--- src/rtl/neo_f0_pkg.sv ---
// Shared register codes, EXT_CTRL one-hot values and bus request type for the
// F0 system I/O block.
package neo_f0_pkg;

   localparam logic [2:0] REG_SLOT     = 3'b010;
   localparam logic [2:0] REG_LEDLATCH = 3'b011;
   localparam logic [2:0] REG_LEDDATA  = 3'b100;
   localparam logic [2:0] REG_RTCCTRL  = 3'b101;

   localparam logic [3:0] EXT_SLOT     = 4'b0001;
   localparam logic [3:0] EXT_LEDLATCH = 4'b0010;
   localparam logic [3:0] EXT_LEDDATA  = 4'b0100;
   localparam logic [3:0] EXT_RTCCTRL  = 4'b1000;
   localparam logic [3:0] EXT_NONE     = 4'b0000;

   localparam logic [5:0] STATUS_A_FILL = 6'b111111;

   typedef struct packed {
      logic [2:0] code;
      logic [7:0] data;
   } wr_req_t;

   // One-hot latch pulse for a decoded write; codes without a latch give zero.
   function automatic logic [3:0] ext_pulse(input logic [2:0] code);
      case (code)
         REG_SLOT:     return EXT_SLOT;
         REG_LEDLATCH: return EXT_LEDLATCH;
         REG_LEDDATA:  return EXT_LEDDATA;
         REG_RTCCTRL:  return EXT_RTCCTRL;
         default:      return EXT_NONE;
      endcase
   endfunction

endpackage

--- src/rtl/neo_f0_sync_if.sv ---
// 68K-side bus of the F0 block: write/read strobes, address nibble and data.
interface neo_f0_sync_if;
   logic       nBITWD0;
   logic       nDIPRD1;
   logic [3:0] M68K_ADDR;
   logic [7:0] M68K_DATA_IN;
   logic [7:0] M68K_DATA_OUT;
   logic       M68K_DATA_OE;

   modport master (
      output nBITWD0, nDIPRD1, M68K_ADDR, M68K_DATA_IN,
      input  M68K_DATA_OUT, M68K_DATA_OE
   );

   modport slave (
      input  nBITWD0, nDIPRD1, M68K_ADDR, M68K_DATA_IN,
      output M68K_DATA_OUT, M68K_DATA_OE
   );
endinterface

--- src/rtl/neo_sync_edge.sv ---
// Multi-stage input synchroniser with rise/fall pulses. Edges are only
// reported between two genuine samples, never against the reset preset.
module neo_sync_edge #(
   parameter int   STAGES    = 2,
   parameter logic RESET_VAL = 1'b0
) (
   input  logic CLK,
   input  logic nRESET,
   input  logic d,
   output logic q,
   output logic rise,
   output logic fall
);

   logic [STAGES-1:0] sr;
   logic              q_d;
   logic [STAGES:0]   vld_pipe;

   always_ff @(posedge CLK) begin
      if (!nRESET) begin
         sr       <= {STAGES{RESET_VAL}};
         q_d      <= RESET_VAL;
         vld_pipe <= '0;
      end else begin
         sr       <= {sr[STAGES-2:0], d};
         q_d      <= sr[STAGES-1];
         vld_pipe <= {vld_pipe[STAGES-1:0], 1'b1};
      end
   end

   assign q = sr[STAGES-1];

   // vld_pipe[STAGES] set means q_d holds a real sample, not the preset.
   assign rise = vld_pipe[STAGES] &  q & ~q_d;
   assign fall = vld_pipe[STAGES] & ~q &  q_d;

endmodule

--- src/rtl/neo_f0_sync.sv ---
// F0 system I/O register block: slot select, LED and RTC control registers,
// one-hot external latch pulses and the synchronised STATUS_A read port.
module neo_f0_sync #(
   parameter int NUM_SLOTS   = 6,
   parameter int SEL_W       = 3,
   parameter int SYNC_STAGES = 2,
   parameter int PULSE_LEN   = 4
) (
   input  logic                 CLK,
   input  logic                 nRESET,
   neo_f0_sync_if.slave         bus,
   input  logic                 SYSTEMB,
   input  logic                 RTC_DOUT,
   input  logic                 RTC_TP,
   output logic [NUM_SLOTS-1:0] nSLOT,
   output logic [SEL_W-1:0]     SLOT_SEL,
   output logic                 SLOT_ERR,
   output logic [2:0]           LED_LATCH,
   output logic [7:0]           LED_DATA,
   output logic                 RTC_DIN,
   output logic                 RTC_CLK,
   output logic                 RTC_STROBE,
   output logic [3:0]           EXT_CTRL,
   output logic                 TP_TICK
);
   import neo_f0_pkg::*;

   localparam int CNT_W = $clog2(PULSE_LEN + 1);

   logic             wr_fall, tp_rise, tp_s, dout_s;
   logic             unused_wr_q, unused_wr_rise, unused_tp_fall;
   logic             unused_dout_rise, unused_dout_fall, unused_addr7;
   logic [SEL_W-1:0] slots;
   logic [2:0]       rtcctrl;
   logic [CNT_W-1:0] pulse_cnt;
   logic [3:0]       req_pulse;
   wr_req_t          req;

   neo_sync_edge #(.STAGES(SYNC_STAGES), .RESET_VAL(1'b1)) u_wr_sync (
      .CLK(CLK), .nRESET(nRESET), .d(bus.nBITWD0),
      .q(unused_wr_q), .rise(unused_wr_rise), .fall(wr_fall)
   );

   neo_sync_edge #(.STAGES(SYNC_STAGES), .RESET_VAL(1'b0)) u_tp_sync (
      .CLK(CLK), .nRESET(nRESET), .d(RTC_TP),
      .q(tp_s), .rise(tp_rise), .fall(unused_tp_fall)
   );

   neo_sync_edge #(.STAGES(SYNC_STAGES), .RESET_VAL(1'b0)) u_dout_sync (
      .CLK(CLK), .nRESET(nRESET), .d(RTC_DOUT),
      .q(dout_s), .rise(unused_dout_rise), .fall(unused_dout_fall)
   );

   // Address bit 7 is outside the decoded window.
   assign unused_addr7 = bus.M68K_ADDR[3];

   // Address and data are taken in the cycle the synchronised fall is seen.
   assign req       = '{code: bus.M68K_ADDR[2:0], data: bus.M68K_DATA_IN};
   assign req_pulse = ext_pulse(req.code);

   always_ff @(posedge CLK) begin
      if (!nRESET) begin
         slots     <= '0;
         LED_LATCH <= '0;
         LED_DATA  <= '0;
         rtcctrl   <= '0;
         EXT_CTRL  <= '0;
         pulse_cnt <= '0;
         TP_TICK   <= 1'b0;
      end else begin
         TP_TICK <= tp_rise;

         if (pulse_cnt == CNT_W'(1)) begin
            EXT_CTRL  <= '0;
            pulse_cnt <= '0;
         end else if (pulse_cnt != '0) begin
            pulse_cnt <= pulse_cnt - CNT_W'(1);
         end

         if (wr_fall) begin
            case (req.code)
               REG_SLOT:     slots     <= req.data[SEL_W-1:0];
               REG_LEDLATCH: LED_LATCH <= req.data[5:3];
               REG_LEDDATA:  LED_DATA  <= req.data;
               REG_RTCCTRL:  rtcctrl   <= req.data[2:0];
               default: ;
            endcase
            // A latching write retriggers; other codes leave a live pulse alone.
            if (req_pulse != EXT_NONE) begin
               EXT_CTRL  <= req_pulse;
               pulse_cnt <= CNT_W'(PULSE_LEN);
            end
         end
      end
   end

   assign RTC_DIN    = rtcctrl[0];
   assign RTC_CLK    = rtcctrl[1];
   assign RTC_STROBE = rtcctrl[2];

   always_comb begin
      nSLOT    = '1;
      SLOT_SEL = '0;
      SLOT_ERR = 1'b0;
      if (SYSTEMB) begin
         SLOT_SEL = slots;
         SLOT_ERR = (int'(slots) >= NUM_SLOTS);
         for (int i = 0; i < NUM_SLOTS; i++)
            if (slots == SEL_W'(i)) nSLOT[i] = 1'b0;
      end
   end

   assign bus.M68K_DATA_OE  = !bus.nDIPRD1;
   assign bus.M68K_DATA_OUT = {dout_s, tp_s, STATUS_A_FILL};

endmodule
--- src/flat_wrapper.sv ---
// flat-port wrapper written by rule: the top's interface ports become plain ports
module neo_f0_sync_flat import neo_f0_pkg::*;
#(
   parameter int NUM_SLOTS   = 6,
   parameter int SEL_W       = 3,
   parameter int SYNC_STAGES = 2,
   parameter int PULSE_LEN   = 4
)
  (CLK, nRESET, SYSTEMB, RTC_DOUT, RTC_TP, nSLOT, SLOT_SEL, SLOT_ERR, LED_LATCH, LED_DATA, RTC_DIN, RTC_CLK, RTC_STROBE, EXT_CTRL, TP_TICK, bus_nBITWD0, bus_nDIPRD1, bus_M68K_ADDR, bus_M68K_DATA_IN, bus_M68K_DATA_OUT, bus_M68K_DATA_OE);
  neo_f0_sync_if bus_i ();
  input  logic CLK;
  input  logic nRESET;
  input  logic SYSTEMB;
  input  logic RTC_DOUT;
  input  logic RTC_TP;
  output logic [NUM_SLOTS-1:0] nSLOT;
  output logic [SEL_W-1:0] SLOT_SEL;
  output logic SLOT_ERR;
  output logic [2:0] LED_LATCH;
  output logic [7:0] LED_DATA;
  output logic RTC_DIN;
  output logic RTC_CLK;
  output logic RTC_STROBE;
  output logic [3:0] EXT_CTRL;
  output logic TP_TICK;
  input wire logic [$bits(bus_i.nBITWD0)-1:0] bus_nBITWD0;
  input wire logic [$bits(bus_i.nDIPRD1)-1:0] bus_nDIPRD1;
  input wire logic [$bits(bus_i.M68K_ADDR)-1:0] bus_M68K_ADDR;
  input wire logic [$bits(bus_i.M68K_DATA_IN)-1:0] bus_M68K_DATA_IN;
  output wire logic [$bits(bus_i.M68K_DATA_OUT)-1:0] bus_M68K_DATA_OUT;
  output wire logic [$bits(bus_i.M68K_DATA_OE)-1:0] bus_M68K_DATA_OE;
  assign bus_i.nBITWD0 = bus_nBITWD0;
  assign bus_i.nDIPRD1 = bus_nDIPRD1;
  assign bus_i.M68K_ADDR = bus_M68K_ADDR;
  assign bus_i.M68K_DATA_IN = bus_M68K_DATA_IN;
  assign bus_M68K_DATA_OUT = bus_i.M68K_DATA_OUT;
  assign bus_M68K_DATA_OE = bus_i.M68K_DATA_OE;
  neo_f0_sync #(.NUM_SLOTS(NUM_SLOTS), .SEL_W(SEL_W), .SYNC_STAGES(SYNC_STAGES), .PULSE_LEN(PULSE_LEN)) u_core (.CLK(CLK), .nRESET(nRESET), .bus(bus_i), .SYSTEMB(SYSTEMB), .RTC_DOUT(RTC_DOUT), .RTC_TP(RTC_TP), .nSLOT(nSLOT), .SLOT_SEL(SLOT_SEL), .SLOT_ERR(SLOT_ERR), .LED_LATCH(LED_LATCH), .LED_DATA(LED_DATA), .RTC_DIN(RTC_DIN), .RTC_CLK(RTC_CLK), .RTC_STROBE(RTC_STROBE), .EXT_CTRL(EXT_CTRL), .TP_TICK(TP_TICK));
endmodule
--- config.mk ---
export PLATFORM = ihp-sg13g2
export DESIGN_NAME = neo_f0_sync_flat
export DESIGN_NICKNAME = d
export VERILOG_FILES = /design/src/rtl/neo_f0_pkg.sv /design/src/rtl/neo_f0_sync_if.sv /design/src/rtl/neo_sync_edge.sv /design/src/rtl/neo_f0_sync.sv /design/src/flat_wrapper.sv
export SDC_FILE = /design/constraint.sdc
export NUM_CORES = 1
export LEC_CHECK = 0
export BUFFER_PORTS_ARGS = -buffer_cell sg13g2_buf_4
export CORE_ASPECT_RATIO = 1.4
export CORE_MARGIN = 20
export CORE_UTILIZATION = 38
export CTS_CLUSTER_SIZE = 5
export DETAILED_ROUTE_END_ITERATION = 10
export PLACE_DENSITY_LB_ADDON = 0.15
export SKIP_LAST_GASP = 1
export SLEW_MARGIN = 20
export SYNTH_ARGS = -nofsm -noshare
export SYNTH_HDL_FRONTEND = slang
export SYNTH_HIERARCHICAL = 1
export SYNTH_SLANG_ARGS = --single-unit
export TNS_END_PERCENT = 30
--- constraint.sdc ---
create_clock -name CLK -period 1.2 [get_ports CLK]
set_input_delay 0.18 -clock CLK [delete_from_list [all_inputs] [get_ports CLK]]
set_output_delay 0.18 -clock CLK [all_outputs]
set_load 0.02 [all_outputs]
--- ihp-sg13g2_excerpts/config.mk ---
# Some lines of ihp-sg13g2/config.mk
# The design's config.mk overrides what is set with ?=.
export DONT_USE_CELLS += \
sg13g2_lgcp_1 \
sg13g2_sighold \
sg13g2_slgcp_1 \
sg13g2_dfrbp_2
export MIN_ROUTING_LAYER    ?= Metal2
export MAX_ROUTING_LAYER    ?= Metal5
--- ihp-sg13g2_excerpts/tech.lef ---
# Some lines of ihp-sg13g2/lef/sg13g2_tech.lef
LAYER Metal2
  TYPE ROUTING ;
  DIRECTION VERTICAL ;
  PITCH 0.48 ;
  WIDTH 0.20 ;
END Metal2
LAYER Metal3
  TYPE ROUTING ;
  DIRECTION HORIZONTAL ;
  PITCH 0.42 ;
  WIDTH 0.20 ;
END Metal3
LAYER Metal4
  TYPE ROUTING ;
  DIRECTION VERTICAL ;
  PITCH 0.48 ;
  WIDTH 0.20 ;
END Metal4
LAYER Metal5
  TYPE ROUTING ;
  DIRECTION HORIZONTAL ;
  PITCH 0.42 ;
  WIDTH 0.20 ;
END Metal5
# Some lines of ihp-sg13g2/lef/sg13g2_stdcell.lef
SITE CoreSite
  CLASS CORE ;
  SIZE 0.48 BY 3.78 ;
END CoreSite
--- ihp-sg13g2_excerpts/setRC.tcl ---
# Some lines of ihp-sg13g2/setRC.tcl
# kohm/um and pF/um, for estimates until the routed wires are extracted.
set_layer_rc -layer Metal2 -resistance 2.53519E-03 -capacitance 1.69121E-04
set_layer_rc -layer Metal3 -resistance 1.54329E-03 -capacitance 1.82832E-04
set_layer_rc -layer Metal4 -resistance 6.31424E-04 -capacitance 1.66454E-04
set_layer_rc -layer Metal5 -resistance 6.84051E-04 -capacitance 8.57431E-05
set_wire_rc -signal -resistance 2.07259E-03 -capacitance 1.73072E-04
set_wire_rc -clock -resistance 2.48603E-03 -capacitance 1.44812E-04
--- ihp-sg13g2_excerpts/cells.lib ---
/* An excerpt, not the whole library; the values are those that the flow read. Cells: for some kinds
   of gate, the type with the most total area after synthesis of the first run. It also covers part
   of the worst setup path after layout of the first run. Delay tables are given for some arcs of
   that path, cut to the rows and columns near its slews and loads. Everything else is left out. */
/* ihp-sg13g2/lib/sg13g2_stdcell_typ_1p20V_25C.lib */
library (sg13g2_stdcell_typ_1p20V_25C) {
  delay_model : table_lookup;
  capacitive_load_unit (1,pf);
  leakage_power_unit : "1pW";
  time_unit : "1ns";
  voltage_unit : "1V";
  nom_temperature : 25;
  nom_voltage : 1.2;
  operating_conditions (sg13g2_stdcell_typ_1p20V_25C) {
    process : 1;
    temperature : 25;
    voltage : 1.2;
  }
  lu_table_template (TIMING_DELAY_7x7ds1) {
    variable_1 : input_net_transition;
    variable_2 : total_output_net_capacitance;
  }
  cell (sg13g2_a21oi_1) {
    area : 9.072;
    cell_leakage_power : 114.477;
    pin (Y) {
      direction : "output";
      function : "!((A1*A2)+B1)";
    }
    pin (A1) {
      direction : "input";
      capacitance : 0.00301392;
    }
    pin (A2) {
      direction : "input";
      capacitance : 0.00304949;
    }
    pin (B1) {
      direction : "input";
      capacitance : 0.00287829;
    }
  }
  cell (sg13g2_and2_1) {
    area : 9.072;
    cell_leakage_power : 137.61;
    pin (X) {
      direction : "output";
      function : "(A*B)";
    }
    pin (A) {
      direction : "input";
      capacitance : 0.00254256;
    }
    pin (B) {
      direction : "input";
      capacitance : 0.00253612;
    }
  }
  cell (sg13g2_buf_1) {
    area : 7.2576;
    pin (X) {
      direction : "output";
      function : "A";
      timing () {
        related_pin : "A";
        timing_sense : positive_unate;
        timing_type : combinational;
        cell_fall (TIMING_DELAY_7x7ds1) {
          index_1 ("0.0966, 0.174, 0.3294");
          index_2 ("0.001, 0.0234, 0.039");
          values ( \
            "0.0854813, 0.142136, 0.177085", \
            "0.105421, 0.163464, 0.198522", \
            "0.132725, 0.194589, 0.229552" \
          );
        }
      }
    }
    pin (A) {
      direction : "input";
      capacitance : 0.00226339;
    }
  }
  cell (sg13g2_dfrbpq_1) {
    area : 48.9888;
    cell_leakage_power : 510.516;
    pin (Q) {
      direction : "output";
      function : "IQ";
      timing () {
        related_pin : "CLK";
        timing_sense : non_unate;
        timing_type : rising_edge;
        cell_rise (TIMING_DELAY_7x7ds1) {
          index_1 ("0.0186, 0.0966");
          index_2 ("0.001, 0.0234, 0.039");
          values ( \
            "0.156312, 0.221556, 0.264872", \
            "0.193883, 0.259702, 0.303134" \
          );
        }
      }
    }
    pin (CLK) {
      direction : "input";
      capacitance : 0.00276968;
    }
    pin (D) {
      direction : "input";
      capacitance : 0.00141962;
    }
    pin (RESET_B) {
      direction : "input";
      capacitance : 0.00508666;
    }
    ff (IQ,IQN) {
      clear : "RESET_B'";
      clocked_on : "CLK";
      next_state : "D";
    }
  }
  cell (sg13g2_inv_4) {
    area : 10.8864;
    pin (Y) {
      direction : "output";
      function : "!(A)";
      timing () {
        related_pin : "A";
        timing_sense : negative_unate;
        timing_type : combinational;
        cell_fall (TIMING_DELAY_7x7ds1) {
          index_1 ("0.0186, 0.0966");
          index_2 ("0.001, 0.0936");
          values ( \
            "0.0162646, 0.0721143", \
            "0.0319803, 0.117677" \
          );
        }
      }
    }
    pin (A) {
      direction : "input";
      capacitance : 0.0112211;
    }
  }
  cell (sg13g2_nand2b_1) {
    area : 9.072;
    pin (Y) {
      direction : "output";
      function : "!(!A_N*B)";
      timing () {
        related_pin : "B";
        timing_sense : negative_unate;
        timing_type : combinational;
        cell_fall (TIMING_DELAY_7x7ds1) {
          index_1 ("0.174, 0.3294, 0.6408");
          index_2 ("0.001, 0.0234, 0.039");
          values ( \
            "0.0754259, 0.198831, 0.266945", \
            "0.0940075, 0.24977, 0.326231", \
            "0.118875, 0.329258, 0.423382" \
          );
        }
      }
    }
    pin (A_N) {
      direction : "input";
      capacitance : 0.00224218;
    }
    pin (B) {
      direction : "input";
      capacitance : 0.00302537;
    }
  }
  cell (sg13g2_o21ai_1) {
    area : 9.072;
    cell_leakage_power : 126.64;
    pin (Y) {
      direction : "output";
      function : "!((A1+A2)*B1)";
    }
    pin (A1) {
      direction : "input";
      capacitance : 0.00337155;
    }
    pin (A2) {
      direction : "input";
      capacitance : 0.0033406;
    }
    pin (B1) {
      direction : "input";
      capacitance : 0.00320963;
    }
  }
}
=== Cells and area after synthesis of the first run, for the excerpt's cell types ===
{| class="wikitable"
|+ Instances and area
! library cell !! count !! area of all instances (um^2)
|-
| dfrbpq_1 || 43 || 2106.5
|-
| a21oi_1 || 19 || 172.4
|-
| and2_1 || 18 || 163.3
|-
| o21ai_1 || 18 || 163.3
|-
| buf_1 || 11 || 79.8
|-
| nand2b_1 || 6 || 54.4
|-
| inv_4 || 3 || 32.7
|-
| other types (14) || 66 || 626.0
|-
| all cells || 184 || 3398.4
|}

=== Cell delays on the worst setup path of the routed design of the first run ===
Extracted parasitics: loads include the wires, and delays are computed at the effective capacitance, not at the whole load.

* Kind: register to register
* Clock arrival at the launching flip-flop: 0.2190 ns

{| class="wikitable"
|+ Arcs
! library cell !! arc !! transitions !! wire delay to the input (ns) !! input transition (ns) !! fanout !! load capacitance (pF) !! cell delay (ns)
|-
| dfrbpq_1 || CLK->Q || rise->rise || 0.0000 || 0.0388 || 1 || 0.0119 || 0.1979
|-
| inv_4 || A->Y || rise->fall || 0.0001 || 0.0574 || 1 || 0.0068 || 0.0285
|-
| nor3_2 || B->Y || fall->rise || 0.0000 || 0.0179 || 7 || 0.0279 || 0.1847
|-
| nand2b_1 || B->Y || rise->fall || 0.0002 || 0.2034 || 5 || 0.0209 || 0.1940
|-
| buf_1 || A->X || fall->fall || 0.0003 || 0.1554 || 3 || 0.0158 || 0.1387
|-
| nor3_1 || C->Y || fall->rise || 0.0000 || 0.0598 || 1 || 0.0056 || 0.1102
|-
| a21o_1 || B1->X || rise->rise || 0.0001 || 0.1212 || 1 || 0.0029 || 0.0996
|}

* Data arrival time: 1.1732 ns
* Required time: 1.3050 ns
* Setup slack: 0.1318 ns

==> results of run 1 <==
==> layout by cell type, fill, tap and decap left out, drive strengths merged, types with 5 or more instances in the layout <==
| cell | n |
|---|---|
| buf | 70 |
| inv | 6 |
| nand3 | 17 |
| nand2b | 6 |
| a21o | 5 |
| dfrbpq | 39 |
| nor3 | 6 |
| nand2 | 7 |
| and2 | 15 |
| a21oi | 19 |
| tiehi | 45 |
| o21ai | 18 |
==> state kept, by name, indices dropped and copies added, names as in the netlist, 2 cells and up <==
name / flops
u_core/LED_DATA: 8
u_core/EXT_CTRL: 4
u_core/LED_LATCH: 3
u_core/pulse_cnt: 3
u_core/rtcctrl: 3
u_core/slots: 3
u_core/u_tp_sync/vld_pipe: 3
u_core/u_wr_sync/vld_pipe: 3
u_core/u_dout_sync/sr: 2
u_core/u_tp_sync/sr: 2
u_core/u_wr_sync/sr: 2
==> layout make-up <==
type | instances | area [sq um] | area share [%]
Clock buffer | 9 | 131 | 3.09
Clock inverter | 1 | 5.44 | 0.129
Inverter | 5 | 38.1 | 0.902
Multi-Input combinational cell | 107 | 1000 | 23.7
Sequential cell | 39 | 1910 | 45.2
Tie cell | 45 | 327 | 7.73
Timing Repair Buffer | 61 | 813 | 19.2
==> path summary, 6_finish.rpt <==
kind / from / to / slack [ps]
max reg2reg: u_core/u_wr_sync/q_d / u_core/EXT_CTRL[2] / 130
min reg2reg: u_core/u_wr_sync/vld_pipe[0] / u_core/u_wr_sync/vld_pipe[1] / 260
max: u_core/u_wr_sync/q_d / u_core/EXT_CTRL[2] / 130
min: RTC_DOUT / u_core/u_dout_sync/sr[0] / 110
==> critical path, stage by stage (launching register included) <==
cell	delay [ps]
dfrbpq_1	200
inv_4	30
nor3_2	180
nand2b_1	190
buf_1	140
nor3_1	110
a21o_1	100
==> stage by stage <==
stage / cell area [sq um] / setup WS [ps] / hold slack (ps)
after floorplan: 3390 / 262 / 212
after global placement: 4090 / 149 / 251
after detailed placement: 4090 / 136 / 253
after CTS: 4230 / 119 / 96.6
after global routing: 4230 / 30.5 / 75.4
final: 4230 / 132 / 105
==> power by group through the flow <==
stage | Clock (W) | Sequential [W] | Combinational (W)
final | 0.000556 | 0.00177 | 0.000119
after global routing | 0.000626 | 0.00177 | 0.000132
after CTS | 0.000577 | 0.00177 | 0.000117
after detailed placement | 0 | 0.00179 | 0.000117
after global placement | 0 | 0.00179 | 0.000116
after floorplan | 0 | 0.00179 | 0.0000619
==> routing by layer <==
metal   vias to the layer above  GRT usage, %  routed length, um
Metal1                      754             -                  -
Metal2                      581          12.8               3160
Metal3                       15          7.82               2540
Metal4                        0             0                 61
Metal5                        -             0                  0
==> results.yml, run 1 <==
outcome:
  status: "complete, no violations"
detailed_routing:
  drt_wl_total_um: 5760
  viasPerCell: 5.06
  postRouteAntennaNets: 0
  dr.pass1.iters: 4
  drtIter0Drc: 70
  vias: 1350
  drc: 0
  post_drt_wl_per_cell_um: 21.6
pwr:
  switching_share_pct: 14.4
  leakage_nw: 242
  power_switching_w: 0.000352
  p_clk_share_pct: 22.8
  seq_power_share_pct: 72.4
  power.density_mw_per_mm2: 578
  comb_power_share_pct: 4.9
  p_total_w: 0.00244
  p_int_w: 0.00209
  ir_worst_vdd_uv: 5520
critical_path:
  start_kind: "register"
  cp-end-kind: "register"
  crit_type: "register to register"
  crit_fanout: 7
  cp.arrival_ps: 1170
  r2r_cells: 6
  cp.required_ps: 1310
die:
  fp-row-count: 27
  nWellTaps: 0
  ios: 57
  dieArea_sq_mm: 0.0171
  die_y_um: 147
  core_area_sq_mm: 0.00774
  initial_utilization_pct: 40.0
  die_w_um: 116
min_path:
  hold_path_depth: 2
  hold_class: "input pin to register"
place:
  place_inst: 257
  io_buffers: 49
  dpl.hpwl_um: 4760
  gp_congestion: 0.556
sta:
  finalHoldViolations: 0
  fin_tns_setup_ps: 0
  slew_headroom_pct: 88.9
  fin_crit_sh_pct: 89.0
  drv_fanout: 0
  skew_ps: 6.13
  fmax_mhz: 936
  tightest_slew_ps: 279
  setup_viol: 0
  finalCriticalPeriod_ps: 1070
  slew_violations: 0
  rsz0062_at_grt: "false"
grt:
  antenna_found_initial: 0
  grt_first_pass_wirelength_um: 9090
  grt_max_degree: 9
  grt_pass1_vias: 1395
  overflow: 0
  grtUsageTotal_pct: 4.99
final_layout:
  fillers: 441
  antennaDiodeCount: 0
  final_util_pct: 54.6
  area_growth_pct: 36.5
  drive_gt1_share_pct: 24.7
  stdcell_count: 267
  nets: 287
cts:
  numCtsBuffers: 9
  ctsHtreeMaxLevel: 3
  post_cts_resize_count: 0
  cts-hold-fix-buffers: 0
  post-cts-setup-buffers: 0
  clockBufferDepth: 2
  cts.clk_slew.worst_paths_ps: 40
  clock_sinks: 39
  clk_latency_ps: 230
  cts_root_buf: "buf_4"
  tritoncts: "done"
run:
  drv_cap: 0
synthesis:
  ys_warn_count: 7
  syn_area_sq_mm: 0.00310
  postSynthCellCount: 170
  avgSynthCellArea_sq_um: 18.2
No activity file was read; power rests on OpenSTA's default activity.
==> run 2, diff against run 1 <==
--- a/config.mk
+++ b/config.mk
@@ -7,10 +7,10 @@
 export LEC_CHECK = 0
 export BUFFER_PORTS_ARGS = -buffer_cell sg13g2_buf_4
 export CORE_ASPECT_RATIO = 1.4
-export CORE_MARGIN = 20
 export CORE_UTILIZATION = 38
 export CTS_CLUSTER_SIZE = 5
 export DETAILED_ROUTE_END_ITERATION = 10
+export MAX_ROUTING_LAYER = Metal4
 export PLACE_DENSITY_LB_ADDON = 0.15
 export SKIP_LAST_GASP = 1
 export SLEW_MARGIN = 20
==> results.yml, run 2 (synthesized netlist as in run 1, its figures left out) <==
detailed_routing:
  drc: 0
  postRouteAntennaNets: 0
  vias: 1332
  post_drt_wl_per_cell_um: 20.8
  dr.pass1.iters: 4
  drt_wl_total_um: 5610
  drtIter0Drc: 65
  viasPerCell: 4.95
sta:
  fmax_mhz: 994
  finalCriticalPeriod_ps: 1010
  drv_fanout: 0
  skew_ps: 7.11
  hold-worst-slack_ps: 99.2
  fin_crit_sh_pct: 83.9
  setup_viol: 0
  fin_tns_setup_ps: 0
  finalHoldViolations: 0
  slew_violations: 0
  slew_headroom_pct: 89.3
  rsz0062_at_grt: "false"
  tightest_slew_ps: 269
cts:
  cts.clk_slew.worst_paths_ps: 50
  clockBufferDepth: 2
  post-cts-setup-buffers: 0
  tritoncts: "done"
  ctsHtreeMaxLevel: 3
  post_cts_resize_count: 0
  clock_sinks: 39
  clk_latency_ps: 230
  cts_root_buf: "buf_4"
  numCtsBuffers: 9
  cts-hold-fix-buffers: 0
final_layout:
  register_area_sq_mm: 0.00191
  stdcell_count: 269
  largest_register_ffs: 8
  final_cell_mix: "buf_4, tiehi, dfrbpq_1"
  regMostFlops: "u_core/LED_DATA"
  area_growth_pct: 36.6
  nets: 289
  antennaDiodeCount: 0
  reg.largest.list: "u_core/LED_DATA (8), u_core/EXT_CTRL (4)"
  fillers: 435
  multi_input_area_sq_mm: 0.00100
  drive_gt1_share_pct: 23.4
  mostFrequentLayoutCell: "buf_4"
die:
  die_y_um: 142
  core_area_sq_mm: 0.00774
  die_w_um: 111
  initial_utilization_pct: 40.0
  ios: 57
  dieArea_sq_mm: 0.0158
  nWellTaps: 0
  fp-row-count: 27
critical_path:
  start_kind: "register"
  crit_type: "register to primary output"
  r2r-start: "u_core/u_wr_sync/q_d"
  crit_fanout: 6
  crit_chain: "nor2b_1 -> nand3b_1 -> buf_4"
  max_stage_delay_ps: 240
  cp.arrival_ps: 830
  cp.required_ps: 1020
  path_delay_family: "simple AND/OR/NAND/NOR gates"
  cp_slowest_cell: "dfrbpq_1"
  r2r_cells: 6
  cp-end-kind: "primary output"
  r2r_slack_ps: 200
  crit_buf_inv: 1
  reg2reg_to: "u_core/slots[1]"
place:
  dpl.hpwl_um: 4550
  gp_congestion: 0.608
  io_buffers: 49
  place_inst: 259
grt:
  grt_pass1_vias: 1410
  grt_max_degree: 9
  grt_first_pass_wirelength_um: 8870
  antenna_found_initial: 0
  grtUsageTotal_pct: 7.38
  overflow: 0
pwr:
  leakage_nw: 242
  power.density_mw_per_mm2: 579
  p_total_w: 0.00245
  ir_worst_vdd_uv: 6790
min_path:
  hold_class: "input pin to register"
  min-delay-start: "RTC_DOUT"
  hold_end: "u_core/u_dout_sync/sr[0]"
  hold_path_depth: 2
outcome:
  status: "complete, no violations"
run:
  drv_cap: 0
==> run 2: worst reg2reg max path: stages (launching register included) <==
cell and delay, ps:
dfrbpq_1 200, inv_4 30, nor3_2 120, nor2b_1 130, buf_1 170, nand3_1 150, a21oi_1 90
==> run 2: layer usage <==
layer | GRT usage, % | part of all wire [%] | vias to the layer above | routed length (um)
Metal1 | - | - | 760 | -
Metal2 | 13.9 | 56 | 552 | 3130
Metal3 | 7.97 | 43 | 20 | 2420
Metal4 | 0.0614 | 0.95 | 0 | 53
Metal5 | - | 0 | - | 0
==> run 2: how the worst max path moves through the flow <==
stage                               from            endpoint  slack, ps  cells past startpoint
CTS                      u_core/slots[0]            nSLOT[1]        180                      3
global placement    u_core/u_wr_sync/q_d     u_core/slots[1]        220                      6
finish                   u_core/slots[0]            nSLOT[1]        190                      3
detailed placement  u_core/u_wr_sync/q_d     u_core/slots[1]        210                      6
global route        u_core/u_wr_sync/q_d  u_core/LED_DATA[6]        100                      6
floorplan           u_core/u_wr_sync/q_d  u_core/EXT_CTRL[0]        260                      6
==> run 2: layout make-up <==
type / count / share of cell area [%]
flip-flops and latches: 39 / 45.2
multi-input cells: 107 / 23.7
repair buffers: 63 / 19.3
tie cells: 45 / 7.72
clock buffers: 9 / 3.09
inverters: 5 / 0.901
clock inverters: 1 / 0.129
==> run 2: power by group <==
group          total (W)  switching, W  internal, W
Clock           0.000561      0.000284     0.000277
Sequential       0.00177    0.00000419      0.00176
Combinational   0.000120     0.0000699    0.0000500
==> run 2: stage by stage <==
step | area (sq um) | worst slack [ps] | utilization [%]
global placement | 4090 | 223 | 52.9
detailed placement | 4090 | 212 | 52.9
global route | 4230 | 95.2 | 54.6
CTS | 4230 | 179 | 54.6
finish | 4230 | 194 | 54.6
floorplan | 3390 | 262 | -
==> run 3, diff against run 2 <==
==> constraint.sdc (replaced) <==
create_clock -name CLK -period 0.9 [get_ports CLK]
set_input_delay 0.135 -clock CLK [delete_from_list [all_inputs] [get_ports CLK]]
set_output_delay 0.135 -clock CLK [all_outputs]
set_load 0.02 [all_outputs]
==> results.yml, run 3 (synthesized netlist as in run 1, its figures left out) <==
outcome:
  status: "complete, but fails checks"
  violations: "negative setup slack"
cts:
  tritoncts: "done"
  ctsHtreeMaxLevel: 3
  numCtsBuffers: 9
  cts.clk_slew.worst_paths_ps: 40
  clockBufferDepth: 2
  cts_root_buf: "buf_4"
  clk_latency_ps: 230
  clock_sinks: 39
final_layout:
  mostFrequentLayoutCell: "buf_4"
  postLayoutCellArea_sq_mm: 0.00445
  fillers: 443
  final_cell_mix: "buf_4, tiehi, dfrbpq_1"
  nets: 302
  reg.largest.list: "u_core/LED_DATA (8), u_core/EXT_CTRL (4)"
  regMostFlops: "u_core/LED_DATA"
  largest_register_ffs: 8
  drive_gt1_share_pct: 30.1
  area_growth_pct: 43.8
  antennaDiodeCount: 0
sta:
  drv_fanout: 0
  slew_violations: 0
  fin_ws_ps: -35.9
  slew_headroom_pct: 91.0
  tightest_slew_ps: 225
  setup_viol: 4
  finalHoldViolations: 0
  skew_ps: 7.82
  fmax_mhz: 1070
  fin_crit_sh_pct: 104
  hold-worst-slack_ps: 55.5
  rsz0062_at_grt: "true"
  finalCriticalPeriod_ps: 936
place:
  dpl.hpwl_um: 4800
  place_area_sq_mm: 0.00419
  gp_congestion: 0.643
  io_buffers: 49
min_path:
  hold_class: "input pin to register"
critical_path:
  cp.arrival_ps: 1040
  start_kind: "register"
  cp.required_ps: 1000
  crit_fanout: 5
  cp-end-kind: "register"
  crit_type: "register to register"
die:
  dieArea_sq_mm: 0.0158
  die_y_um: 142
  initial_utilization_pct: 40.0
  fp-row-count: 27
  core_area_sq_mm: 0.00774
  nWellTaps: 0
  die_w_um: 111
  ios: 57
pwr:
  leakage_nw: 228
  power.density_mw_per_mm2: 739
  ir_worst_vdd_uv: 8000
detailed_routing:
  drt_wl_total_um: 5890
  drc: 0
  dr.pass1.iters: 4
  metal2Wirelength_um: 3400
  drtIter0Drc: 70
  top_layer_used: "Metal4"
  viasPerCell: 4.90
  vias: 1383
  post_drt_wl_per_cell_um: 20.9
  wl_metal3_um: 2370
  postRouteAntennaNets: 0
  wl_metal4_um: 116
grt:
  grt_max_degree: 9
  grt_pass1_vias: 1467
  grt_first_pass_wirelength_um: 9350
  overflow: 0
  antenna_found_initial: 0
  grtUsageTotal_pct: 7.85
run:
  drv_cap: 0
## run 3: area by class of cell
class | count | area (sq um) | area share (%)
sequential | 39 | 1920 | 43.0
multi-input combinational | 107 | 1040 | 23.3
tie | 45 | 327 | 7.33
inverter | 5 | 39.9 | 0.896
timing repair buffer | 76 | 998 | 22.4
clock buffer | 9 | 131 | 2.93
clock inverter | 1 | 5.44 | 0.122
## run 3: per-layer routing
metal	up-vias	GRT usage, %
Metal3	20	8.06
Metal5	-	-
Metal2	583	15.3
Metal4	0	0.0922
Metal1	780	-
## run 3: through the flow
step                      total power (W)  cells  utilization [%]  setup slack, ps  setup TNS, ps
after global routing              0.00341    282             57.5            -97.7          -1840
final                             0.00329    282             57.5            -35.9          -58.9
after floorplan                   0.00247    211                -             4.30              0
after CTS                         0.00332    281             56.8            -30.1           -214
after detailed placement          0.00256    267             54.2            -46.1           -275
after global placement            0.00255    267             54.2            -16.3          -57.8
## run 3: where the power goes
group | internal [W] | total [W] | switching, W
clock | 0.000369 | 0.000752 | 0.000383
sequential | 0.00235 | 0.00236 | 0.00000589
combinational | 0.0000818 | 0.000179 | 0.0000971
## run 3: timing repair
action / CTS / global route
hold endpoints to repair: 0 / 1
resized for setup: 13 / 4
hold buffers: 0 / 1
setup endpoints to repair: 20 / 31
setup buffers: 4 / 0
pin swaps: 4 / 9
## run 3: critical path, cell delays in order (launching register included)
cell and delay [ps]:
dfrbpq_1 180, inv_2 30, nor3_2 130, buf_2 110
nand2_2 80, buf_8 100, o21ai_1 110, a21oi_2 90
## run 3: path summary, 6_finish.rpt
check,start,cells after the start,slack [ps],to
setup / recovery,u_core/u_wr_sync/vld_pipe[2],7,-40,u_core/LED_LATCH[1]
hold / removal,RTC_DOUT,2,60,u_core/u_dout_sync/sr[0]
setup reg to reg,u_core/u_wr_sync/vld_pipe[2],7,-40,u_core/LED_LATCH[1]
hold reg to reg,u_core/u_tp_sync/sr[0],1,270,u_core/u_tp_sync/sr[1]
